$ cat src/rtl/bcd_seg_display_seq.sv
// bcd_seg_display_seq: iterative double-dabble binary to multi-digit seven-segment driver.
// Revision 1.0 - initial release.
`default_nettype none

module bcd_seg_display_seq #(
  parameter int VALUE_W    = 20,
  parameter int NUM_DIGITS = 6,
  parameter bit BLANK_LZ   = 1'b1,
  parameter bit ACTIVE_LOW = 1'b1
) (
  input  logic                    clk,
  input  logic                    rst,
  input  logic                    load,
  input  logic [VALUE_W-1:0]      value,
  input  logic [NUM_DIGITS-1:0]   dp_mask,
  output logic                    busy,
  output logic                    done,
  output logic                    overflow,
  output logic [8*NUM_DIGITS-1:0] segs
);

  localparam int BCD_W = 4 * NUM_DIGITS;
  localparam int CNT_W = $clog2(VALUE_W + 1);
  localparam logic [8*NUM_DIGITS-1:0] UNLIT = ACTIVE_LOW ? {(8*NUM_DIGITS){1'b1}} : '0;

  typedef enum logic [1:0] {
    S_IDLE  = 2'd0,
    S_SHIFT = 2'd1,
    S_LATCH = 2'd2
  } state_t;

  state_t                  state;
  logic [BCD_W-1:0]        bcd;
  logic [BCD_W-1:0]        bcd_adj;
  logic [VALUE_W-1:0]      bin;
  logic [VALUE_W-1:0]      pend_value;
  logic [NUM_DIGITS-1:0]   dp;
  logic [NUM_DIGITS-1:0]   pend_dp;
  logic                    pend_valid;
  logic                    ovf_acc;
  logic [CNT_W-1:0]        cnt;
  logic [8*NUM_DIGITS-1:0] segs_next;
  logic                    lead_zero;
  logic [3:0]              nib;
  logic [7:0]              lit;

  function automatic logic [6:0] seg7(input logic [3:0] d);
    case (d)
      4'd0:    seg7 = 7'h3F;
      4'd1:    seg7 = 7'h06;
      4'd2:    seg7 = 7'h5B;
      4'd3:    seg7 = 7'h4F;
      4'd4:    seg7 = 7'h66;
      4'd5:    seg7 = 7'h6D;
      4'd6:    seg7 = 7'h7D;
      4'd7:    seg7 = 7'h07;
      4'd8:    seg7 = 7'h7F;
      4'd9:    seg7 = 7'h6F;
      default: seg7 = 7'h00;
    endcase
  endfunction

  assign busy = (state != S_IDLE) || pend_valid;

  always_comb begin
    bcd_adj = bcd;
    for (int i = 0; i < NUM_DIGITS; i++) begin
      if (bcd[4*i+:4] >= 4'd5) bcd_adj[4*i+:4] = bcd[4*i+:4] + 4'd3;
    end
  end

  // Walk from the top digit down so lead_zero means "this and all higher digits are zero".
  always_comb begin
    segs_next = UNLIT;
    lead_zero = 1'b1;
    nib       = 4'd0;
    lit       = 8'h00;
    for (int i = NUM_DIGITS - 1; i >= 0; i--) begin
      nib       = bcd[4*i+:4];
      lead_zero = lead_zero && (nib == 4'd0);
      if (ovf_acc)                             lit = 8'h40;
      else if (BLANK_LZ && (i != 0) && lead_zero) lit = 8'h00;
      else                                     lit = {1'b0, seg7(nib)};
      lit[7] = dp[i];
      segs_next[8*i+:8] = ACTIVE_LOW ? ~lit : lit;
    end
  end

  always_ff @(posedge clk) begin
    if (rst) begin
      state      <= S_IDLE;
      pend_valid <= 1'b0;
      pend_value <= '0;
      pend_dp    <= '0;
      done       <= 1'b0;
      overflow   <= 1'b0;
      segs       <= UNLIT;
      ovf_acc    <= 1'b0;
      bcd        <= '0;
      bin        <= '0;
      dp         <= '0;
      cnt        <= '0;
    end else begin
      done <= 1'b0;
      case (state)
        S_IDLE: begin
          if (load) begin
            bin     <= value;
            dp      <= dp_mask;
            bcd     <= '0;
            ovf_acc <= 1'b0;
            cnt     <= CNT_W'(VALUE_W);
            state   <= S_SHIFT;
          end
        end
        S_SHIFT: begin
          {bcd, bin} <= {bcd_adj[BCD_W-2:0], bin, 1'b0};
          ovf_acc    <= ovf_acc | bcd_adj[BCD_W-1];
          cnt        <= cnt - 1'b1;
          if (cnt == CNT_W'(1)) state <= S_LATCH;
          if (load) begin
            pend_value <= value;
            pend_dp    <= dp_mask;
            pend_valid <= 1'b1;
          end
        end
        S_LATCH: begin
          segs     <= segs_next;
          overflow <= ovf_acc;
          done     <= 1'b1;
          bcd      <= '0;
          ovf_acc  <= 1'b0;
          cnt      <= CNT_W'(VALUE_W);
          // A pending entry goes first; a load arriving now queues behind it.
          if (pend_valid) begin
            bin        <= pend_value;
            dp         <= pend_dp;
            state      <= S_SHIFT;
            pend_valid <= load;
            if (load) begin
              pend_value <= value;
              pend_dp    <= dp_mask;
            end
          end else if (load) begin
            bin   <= value;
            dp    <= dp_mask;
            state <= S_SHIFT;
          end else begin
            state <= S_IDLE;
          end
        end
        default: state <= S_IDLE;
      endcase
    end
  end

endmodule

`default_nettype wire
$ cat config.mk
export PLATFORM = asap7
export DESIGN_NAME = bcd_seg_display_seq
export DESIGN_NICKNAME = d
export VERILOG_FILES = /design/src/rtl/bcd_seg_display_seq.sv
export SDC_FILE = /design/constraint.sdc
export NUM_CORES = 1
export LEC_CHECK = 0
export BUFFER_PORTS_ARGS = -buffer_cell BUFx4_ASAP7_75t_R
export CAP_MARGIN = 20
export CORE_ASPECT_RATIO = 0.5
export CORE_MARGIN = 1
export CORE_UTILIZATION = 35
export CORNER = TC
export CTS_CLUSTER_DIAMETER = 30
export DETAILED_ROUTE_END_ITERATION = 7
export SETUP_SLACK_MARGIN = 20.0
export SYNTH_ARGS = -nofsm -noshare
export SYNTH_HDL_FRONTEND = slang
export SYNTH_SLANG_ARGS = --single-unit
$ cat constraint.sdc
# times in ps, capacitances in fF
create_clock -name clk -period 620 [get_ports clk]
set_input_delay 0 -clock clk [delete_from_list [all_inputs] [get_ports clk]]
set_output_delay 0 -clock clk [all_outputs]
set_load 5 [all_outputs]
==> results of run 1 <==
cells in the final DEF, fill, tap and decap left out, types with 27 or more instances in the layout:
master    instances
NAND2x1          69
OA21x2           37
NOR2x1           27
DFFHQNx1        176
BUFx4            79
OR3x1            59
OA211x2          55
OA22x2           27
BUFx2            81
AO21x1          142
INVx1           102
stage by stage:
stage	total power, uW	cell area, um^2	setup WS, ps
floorplan	429	126	307
global placement	439	132	184
detailed placement	439	132	179
CTS	824	146	167
global route	838	146	144
finish	820	146	157
power breakdown:
part	leakage (uW)	switching (uW)	internal, uW
Sequential	0.0385	8.26	354
Combinational	0.0946	39.6	37.8
Clock	0.0113	154	227
Total	0.144	202	618
per-layer routing:
layer  wire, um  share of wire (%)
M4          151                6.0
M5           82                3.2
M7            0                  0
M3         1210                 48
M6            0                  0
M2         1080                 43
synth_stat cells (all sizes together) (3+ instances only):
library cell	instances
AND4	4
OAI21	5
INV	119
AO221	10
AO32	10
OR3	59
AOI21	5
AND2	18
XOR2	7
AOI221	19
NAND2	69
AOI22	7
AO22	20
OA21	37
AND5	4
AND3	21
AO21	150
DFFHQN	177
XNOR2	3
OA22	27
NOR2	27
OR2	24
OA33	3
OR4	8
OA211	55
BUF	74
cells by family (layout without fill, tap and decap cells):
group                     after synthesis  count (layout)  share of synthesized area [%]
AOI/OAI and AO/OA                     351             351                           31.5
xor gates and xnor gates               10              10                           1.28
buffers and inverters                 193             315                           9.16
DFF                                   177             177                           41.0
and+or+nand+nor                       236             236                           17.1
cell type report:
type	instances	share of cell area [%]
clock inverters	11	1.06
inverters	119	3.78
multi-input cells	597	43.0
repair buffers	165	9.90
clock buffers	20	4.30
flip-flops and latches	177	35.5
well taps	123	2.46
final timing paths:
kind,start,to,slack (ps)
setup / recovery,state[1],pend_dp[1],157
hold / removal,value[7],bin[7],5
setup reg to reg,state[1],pend_dp[1],157
hold reg to reg,flop,segs[6],63
worst max-delay path, delay by kind of cell (launching register included):
family,cells,cell delay [ps]
buffers and inverters,3,115
and+or+nand+nor,1,25
DFF,1,98
AOI/OAI and AO/OA,2,185
repair_timing:
action / 4_1_cts / 5_1_grt
setup buffers: 0 / 0
hold buffers: 80 / 0
endpoints found under the setup margin: 0 / 0
endpoints found under the hold margin: 56 / 0
==> flow_metrics.env, run 1 <==
export IMPL_outcome="finished, final reports clean"
export IMPL_area_growth_pct=15.8
export IMPL_crit_path_top_delay_cell="AO21x2"
export IMPL_max_stage_delay_ps=128
export IMPL_die_w_um=28.8
export IMPL_ys_ff_latch=177
export IMPL_path_clk_slew_ps=14
export IMPL_dieArea_um2=444
export IMPL_die_y_um=15.4
export IMPL_path_max_fanout=53
export IMPL_first_iter_violations=237
export IMPL_tritoncts="built"
export IMPL_fin_crit_sh_pct=74.8
export IMPL_rsz0062_at_grt="false"
export IMPL_synth_area_um2=126
export IMPL_port_buffers=79
export IMPL_synth_cell_types=40
export IMPL_use_m4_pct=1.84
export IMPL_drcViolationCount=0
export IMPL_grt_pass1_vias=8257
export IMPL_worstSkewPairLatency_ps=82
export IMPL_yosysTopAreaCellShare_pct=41.0
export IMPL_crit_chain="BUFx3 > OR3x1 > BUFx3 > AO21x2 > OA211x2 > BUFx2"
export IMPL_n_fill_cell=1735
export IMPL_final_layout_size_suffix_gt1_share_pct=36.6
export IMPL_crit_path_end_kind="flop"
export IMPL_start_util_pct=35.6
export IMPL_rows=49
export IMPL_m2_usage_pct=16.2
export IMPL_synth_area_leaders="DFFHQNx1 41%, AO21x1 9.9%, OA211x2 5.1%, NAND2x1 4.8%, OR3x1 4.1%"
export IMPL_hold_viol=0
export IMPL_fin_nets=1106
export IMPL_grt_overflow=0
export IMPL_finalClockSkew_ps=7.99
export IMPL_cts_path_max_buffers=2
export IMPL_use_m3_pct=13.2
export IMPL_min_period_ps=463
export IMPL_worstMarginPinSlew_ps=233
export IMPL_dr_total_vias=9050
export IMPL_synth_flop_cell="DFFHQNx1"
export IMPL_drt_wl_total_um=2530
export IMPL_htreeDepth=4
export IMPL_syn_avg_cell_area_um2=0.130
export IMPL_vdd_ir_drop_worst_v=0.00266
export IMPL_cts_resized=0
export IMPL_cts_root_buf="BUFx8"
export IMPL_netlist_instances=967
export IMPL_gr_usage_all_layers_pct=6.85
export IMPL_worstPathArrival_ps=530
export IMPL_cp_start_kind="flop"
export IMPL_dp_cells=1101
export IMPL_reg2reg_depth=6
export IMPL_power_density_mw_per_mm2=5630
export IMPL_drt_pre_antenna_iters=4
export IMPL_ys_warn_count=1
export IMPL_dp_hpwl_um=1620
export IMPL_n_antenna_cell=0
export IMPL_async_flop_share_pct=0
export IMPL_clkSinkCount=177
export IMPL_setup_tns_ps=0
export IMPL_cp_common_cell="BUFx3"
export IMPL_multi_input_area_um2=62.7
export IMPL_seq_area_um2=51.6
export IMPL_max_cap_violations=0
export IMPL_fin_cells=1212
export IMPL_cp_data_required_time_ps=686
export IMPL_setup_violations=0
export IMPL_cts_buffers=17
export IMPL_synth_top_cell_by_area="DFFHQNx1"
export IMPL_avgViaCountPerCell=7.47
export IMPL_drtAntennaViolNets=0
export IMPL_slew_headroom_pct=27.3
export IMPL_leakage_uw=0.144
export IMPL_whs_ps=5.07
export IMPL_hold_depth=6
export IMPL_fmax_mhz=2160
export IMPL_gp_congestion=0.532
export IMPL_routedWlPerCell_um=2.09
export IMPL_coreArea_um2=354
export IMPL_grt_pass1_wl_um=4000
export IMPL_hold_path_class="input port to flop"
export IMPL_grt_start_max_net_pins=78
export IMPL_synth_nets=996
export IMPL_final_max_slew_violation_count=0
export IMPL_setup_worst_path_class="flop to flop"
export IMPL_post_route_util_pct=41.2
export IMPL_top_usage_layer="M2"
export IMPL_pin_count=80
export IMPL_ys_seq_area_share_pct=41.0
(Power assumes the default switching activity.)
==> run 2: changes to the inputs <==
clock period = 430 ps   (was 620 ps; I/O delays follow)
==> flow_metrics.env, run 2 (synthesis gave the netlist of run 1 again) <==
export IMPL_drt_m2_wl_um=1090
export IMPL_postCtsSetupRepairBufs=0
export IMPL_dr_wl_m3_um=1280
export IMPL_p_seq_share_pct=42.1
export IMPL_max_stage_delay_ps=72
export IMPL_fmax_mhz=2640
export IMPL_grt_start_max_net_pins=54
export IMPL_vdd_ir_drop_worst_v=0.00372
export IMPL_fin_crit_sh_pct=88.1
export IMPL_mostFrequentLayoutCells="176 x DFFHQNx1, 142 x AO21x1, 102 x INVx1"
export IMPL_grt_pass1_wl_um=4160
export IMPL_max_cap_violations=0
export IMPL_cp_data_required_time_ps=502
export IMPL_setup_violations=0
export IMPL_dp_hpwl_um=1680
export IMPL_dieArea_um2=444
export IMPL_gp_congestion=0.548
export IMPL_routedWlPerCell_um=2.13
export IMPL_path_max_fanout=21
export IMPL_cp_start_kind="flop"
export IMPL_path_clk_slew_ps=14
export IMPL_cts_path_max_buffers=2
export IMPL_htreeDepth=4
export IMPL_worstSkewPairLatency_ps=81
export IMPL_gr_usage_all_layers_pct=7.09
export IMPL_rsz0062_at_grt="false"
export IMPL_dr_total_vias=9095
export IMPL_clkSinkCount=177
export IMPL_dpl_cell_area_um2=133
export IMPL_swShare_pct=23.6
export IMPL_drt_pre_antenna_iters=4
export IMPL_cpLargestDelayFamily="compound AO/OA/AOI/OAI gates"
export IMPL_first_iter_violations=199
export IMPL_crit_path_end_kind="flop"
export IMPL_wl_m4_um=157
export IMPL_die_w_um=28.8
export IMPL_outcome="finished, final reports clean"
export IMPL_power_switching_uw=292
export IMPL_leakage_uw=0.148
export IMPL_rows=49
export IMPL_drt_wl_total_um=2610
export IMPL_layout_commonest_cell="DFFHQNx1"
export IMPL_setup_worst_path_class="flop to flop"
export IMPL_coreArea_um2=354
export IMPL_die_y_um=15.4
export IMPL_grt_pass1_vias=8548
export IMPL_cts_root_buf="BUFx8"
export IMPL_drcViolationCount=0
export IMPL_start_util_pct=35.6
export IMPL_cts_buffers=17
export IMPL_pwr_share_clk_pct=48.7
export IMPL_n_antenna_cell=0
export IMPL_finalClockSkew_ps=6.65
export IMPL_avgViaCountPerCell=7.44
export IMPL_pin_count=80
export IMPL_hold_path_class="input port to flop"
export IMPL_whs_ps=4.25
export IMPL_final_layout_size_suffix_gt1_share_pct=37.3
export IMPL_total_power_uw=1240
export IMPL_p_int_uw=947
export IMPL_combPwrFrac_pct=9.2
export IMPL_fin_nets=1116
export IMPL_crit_buf_inv=2
export IMPL_min_period_ps=379
export IMPL_finalWorstSetupSlack_ps=51.0
export IMPL_crit_path_top_delay_cell="DFFHQNx2"
export IMPL_area_growth_pct=17.3
export IMPL_final_max_slew_violation_count=0
export IMPL_worstPathArrival_ps=451
export IMPL_n_fill_cell=1685
export IMPL_power_density_mw_per_mm2=8400
export IMPL_crit_chain="OR2x2 > OAI21x1 > BUFx3 > NOR2x1 > OA21x2 > INVx2 > OR4x1 > OA211x2"
export IMPL_tritoncts="built"
export IMPL_grt_overflow=0
export IMPL_hold_viol=0
export IMPL_pre_cts_ws_ps=55.7
export IMPL_worstMarginPinSlew_ps=203
export IMPL_slew_headroom_pct=36.6
export IMPL_port_buffers=79
export IMPL_setup_tns_ps=0
export IMPL_drtAntennaViolNets=0
export IMPL_design_area_um2=148
==> run 2: changes by cell type in the layout (fill, tap and decap cells not counted), sizes merged <==
cell and change:
INV -2, BUF +13
==> run 2: power groups by stage <==
stage / clock network [uW] / logic, uW / registers (uW)
2_1_floorplan: 0 / 84.3 / 534
3_3_place_gp: 0 / 99.0 / 536
3_5_place_dp: 0 / 99.7 / 536
4_1_cts: 609 / 114 / 522
5_1_grt: 624 / 120 / 522
6_report: 603 / 114 / 522
==> run 2: final timing paths <==
check	startpoint	end	slack, ps	cells after the start
max reg2reg	state[0]	flop	51	8
max	state[0]	flop	51	8
min	value[12]	bin[12]	4	6
min reg2reg	flop	segs[6]	55	1
==> run 2: area by class of cell <==
| class | count | area, um^2 | area share, % |
|---|---|---|---|
| Multi-Input combinational cell | 597 | 62.7 | 42.5 |
| Sequential cell | 177 | 51.6 | 35.0 |
| Timing Repair Buffer | 175 | 15.5 | 10.5 |
| Clock buffer | 23 | 7.38 | 5.00 |
| Inverter | 119 | 5.51 | 3.73 |
| Tap cell | 123 | 3.59 | 2.43 |
| Clock inverter | 9 | 1.31 | 0.889 |
==> run 2: tightest hold or removal path, delay by kind of cell <==
family          cells  cell delay, ps
compound gates      3              50
buf+inv             3              47
==> run 2: stage by stage <==
stage	util [%]	instances
2_1_floorplan	-	967
3_3_place_gp	37.6	1109
3_5_place_dp	37.6	1109
4_1_cts	41.7	1223
5_1_grt	41.7	1223
6_report	41.7	1223
==> run 2: timing repair <==
action | 4_1_cts | 5_1_grt
hold endpoints to repair | 66 | 0
resized for setup | 0 | 0
hold buffers | 82 | 0
==> run 2: routing by layer <==
metal / share of wire [%] / global-route usage [%] / vias up
M6: 0 / 0 / 0
M5: 3.0 / 1.99 / 2
M1: - / - / 3631
M3: 49 / 14.2 / 424
M2: 42 / 16.2 / 4935
M7: 0 / 0 / -
M4: 6.0 / 2.05 / 103
==> run 3: changes to the inputs <==
CAP_MARGIN = 10   (was 20)
RECOVER_POWER = 50   (was unset)
==> flow_metrics.env, run 3 (synthesis gave the netlist of run 1 again) <==
export IMPL_post_route_util_pct=41.7
export IMPL_worstMarginPinSlew_ps=205
export IMPL_setup_violations=0
export IMPL_hold_path_class="input port to flop"
export IMPL_rrSetupSlack_ps=28
export IMPL_worstSkewPairLatency_ps=81
export IMPL_reg2reg_from="state[0]"
export IMPL_hold_viol=0
export IMPL_cts_path_max_buffers=2
export IMPL_drt_pre_antenna_iters=4
export IMPL_grt_overflow=0
export IMPL_power_density_mw_per_mm2=8410
export IMPL_die_y_um=15.4
export IMPL_start_util_pct=35.6
export IMPL_hold_depth=6
export IMPL_dieArea_um2=444
export IMPL_coreArea_um2=354
export IMPL_area_growth_pct=17.1
export IMPL_cp_data_required_time_ps=496
export IMPL_outcome="finished, final reports clean"
export IMPL_rsz0062_at_grt="false"
export IMPL_port_buffers=79
export IMPL_p_int_uw=947
export IMPL_swShare_pct=23.5
export IMPL_setup_worst_path_class="flop to flop"
export IMPL_layout_commonest_cell="DFFHQNx1"
export IMPL_power_switching_uw=292
export IMPL_pin_count=80
export IMPL_cp_start_kind="flop"
export IMPL_tritoncts="built"
export IMPL_drt_wl_total_um=2610
export IMPL_leakage_uw=0.147
export IMPL_routedWlPerCell_um=2.13
export IMPL_combPwrFrac_pct=9.2
export IMPL_p_seq_share_pct=42.2
export IMPL_setup_tns_ps=0
export IMPL_path_clk_slew_ps=14
export IMPL_final_max_slew_violation_count=0
export IMPL_min_period_ps=402
export IMPL_max_cap_violations=0
export IMPL_dp_hpwl_um=1680
export IMPL_gp_congestion=0.548
export IMPL_path_max_fanout=39
export IMPL_min_from="value[12]"
export IMPL_min_to="bin[12]"
export IMPL_htreeDepth=4
export IMPL_grt_pass1_vias=8548
export IMPL_final_layout_size_suffix_gt1_share_pct=36.3
export IMPL_worstPathArrival_ps=468
export IMPL_slew_headroom_pct=36.0
export IMPL_n_antenna_cell=0
export IMPL_die_w_um=28.8
export IMPL_postCtsSetupRepairBufs=0
export IMPL_rr_endpoint="pend_value[10]"
export IMPL_fin_crit_sh_pct=93.5
export IMPL_first_iter_violations=199
export IMPL_fin_nets=1116
export IMPL_crit_path_end_kind="flop"
export IMPL_pwr_share_clk_pct=48.7
export IMPL_rows=49
export IMPL_vdd_ir_drop_worst_v=0.00371
export IMPL_cts_root_buf="BUFx8"
export IMPL_gr_usage_all_layers_pct=7.09
export IMPL_n_fill_cell=1696
export IMPL_whs_ps=5.19
export IMPL_reg2reg_depth=7
export IMPL_cts_buffers=17
export IMPL_dr_total_vias=9091
export IMPL_grt_pass1_wl_um=4160
export IMPL_avgViaCountPerCell=7.43
export IMPL_drcViolationCount=0
export IMPL_clkSinkCount=177
export IMPL_grt_start_max_net_pins=54
export IMPL_finalClockSkew_ps=6.41
export IMPL_drtAntennaViolNets=0
export IMPL_fmax_mhz=2490
export IMPL_mostFrequentLayoutCells="176 x DFFHQNx1, 142 x AO21x1, 113 x INVx1"
## run 3: cell count changes in the layout (fill, tap and decap cells not counted)
cell,change
INVx3,-1
BUFx2,+5
INVx4,-1
BUFx3,-5
INVx1,+11
INVx2,-9
## run 3: worst max-delay path by stage
| stage | from | endpoint | slack, ps | depth (start not counted) |
|---|---|---|---|---|
| 2_1_floorplan | bcd[20] | segs[10] | 117 | 6 |
| 3_3_place_gp | state[0] | flop | 62 | 8 |
| 3_5_place_dp | state[1] | flop | 56 | 8 |
| 4_1_cts | state[0] | flop | 50 | 8 |
| 5_1_grt | state[0] | pend_value[10] | 19 | 7 |
| 6_report | state[0] | pend_value[10] | 28 | 7 |
## run 3: critical path: stages, from the launching register on
cell and delay [ps]:
DFFHQNx2 73, INVx1 60, NAND2x1 58, AO21x2 66, BUFx10 47, NAND2x1 18, OA211x2 28, BUFx2 18
## run 3: power by group through the flow
stage | registers, uW | clock network (uW) | logic (uW)
2_1_floorplan | 534 | 0 | 84.3
3_3_place_gp | 536 | 0 | 99.0
3_5_place_dp | 536 | 0 | 99.7
4_1_cts | 522 | 609 | 114
5_1_grt | 522 | 624 | 119
6_report | 522 | 603 | 114
## run 3: layer usage
metal / track usage [%] / routed length, um / share of wire, %
M7: 0 / 0 / 0
M5: 1.99 / 77 / 3.0
M6: 0 / 0 / 0
M2: 16.2 / 1090 / 42
M3: 14.2 / 1280 / 49
M4: 2.05 / 153 / 5.9
## run 3: stage by stage
step | power [uW] | cell area, um^2 | cells | worst slack (ps)
2_1_floorplan | 618 | 126 | 967 | 117
3_3_place_gp | 635 | 133 | 1109 | 61.5
3_5_place_dp | 636 | 133 | 1109 | 55.7
4_1_cts | 1240 | 148 | 1223 | 50.1
5_1_grt | 1270 | 147 | 1223 | 18.6
6_report | 1240 | 147 | 1223 | 27.9
## run 3: timing repair
item                      CTS  global route
hold endpoints to repair   66             0
hold buffers               82             0
gates resized for setup     0             0
## run 3: area by class of cell
type / instances / area (um^2) / share of cell area (%)
well taps: 123 / 3.59 / 2.43
flip-flops and latches: 177 / 51.6 / 35.0
multi-input cells: 597 / 62.7 / 42.5
repair buffers: 175 / 15.4 / 10.5
clock inverters: 9 / 1.31 / 0.891
clock buffers: 23 / 7.38 / 5.01
inverters: 119 / 5.31 / 3.60
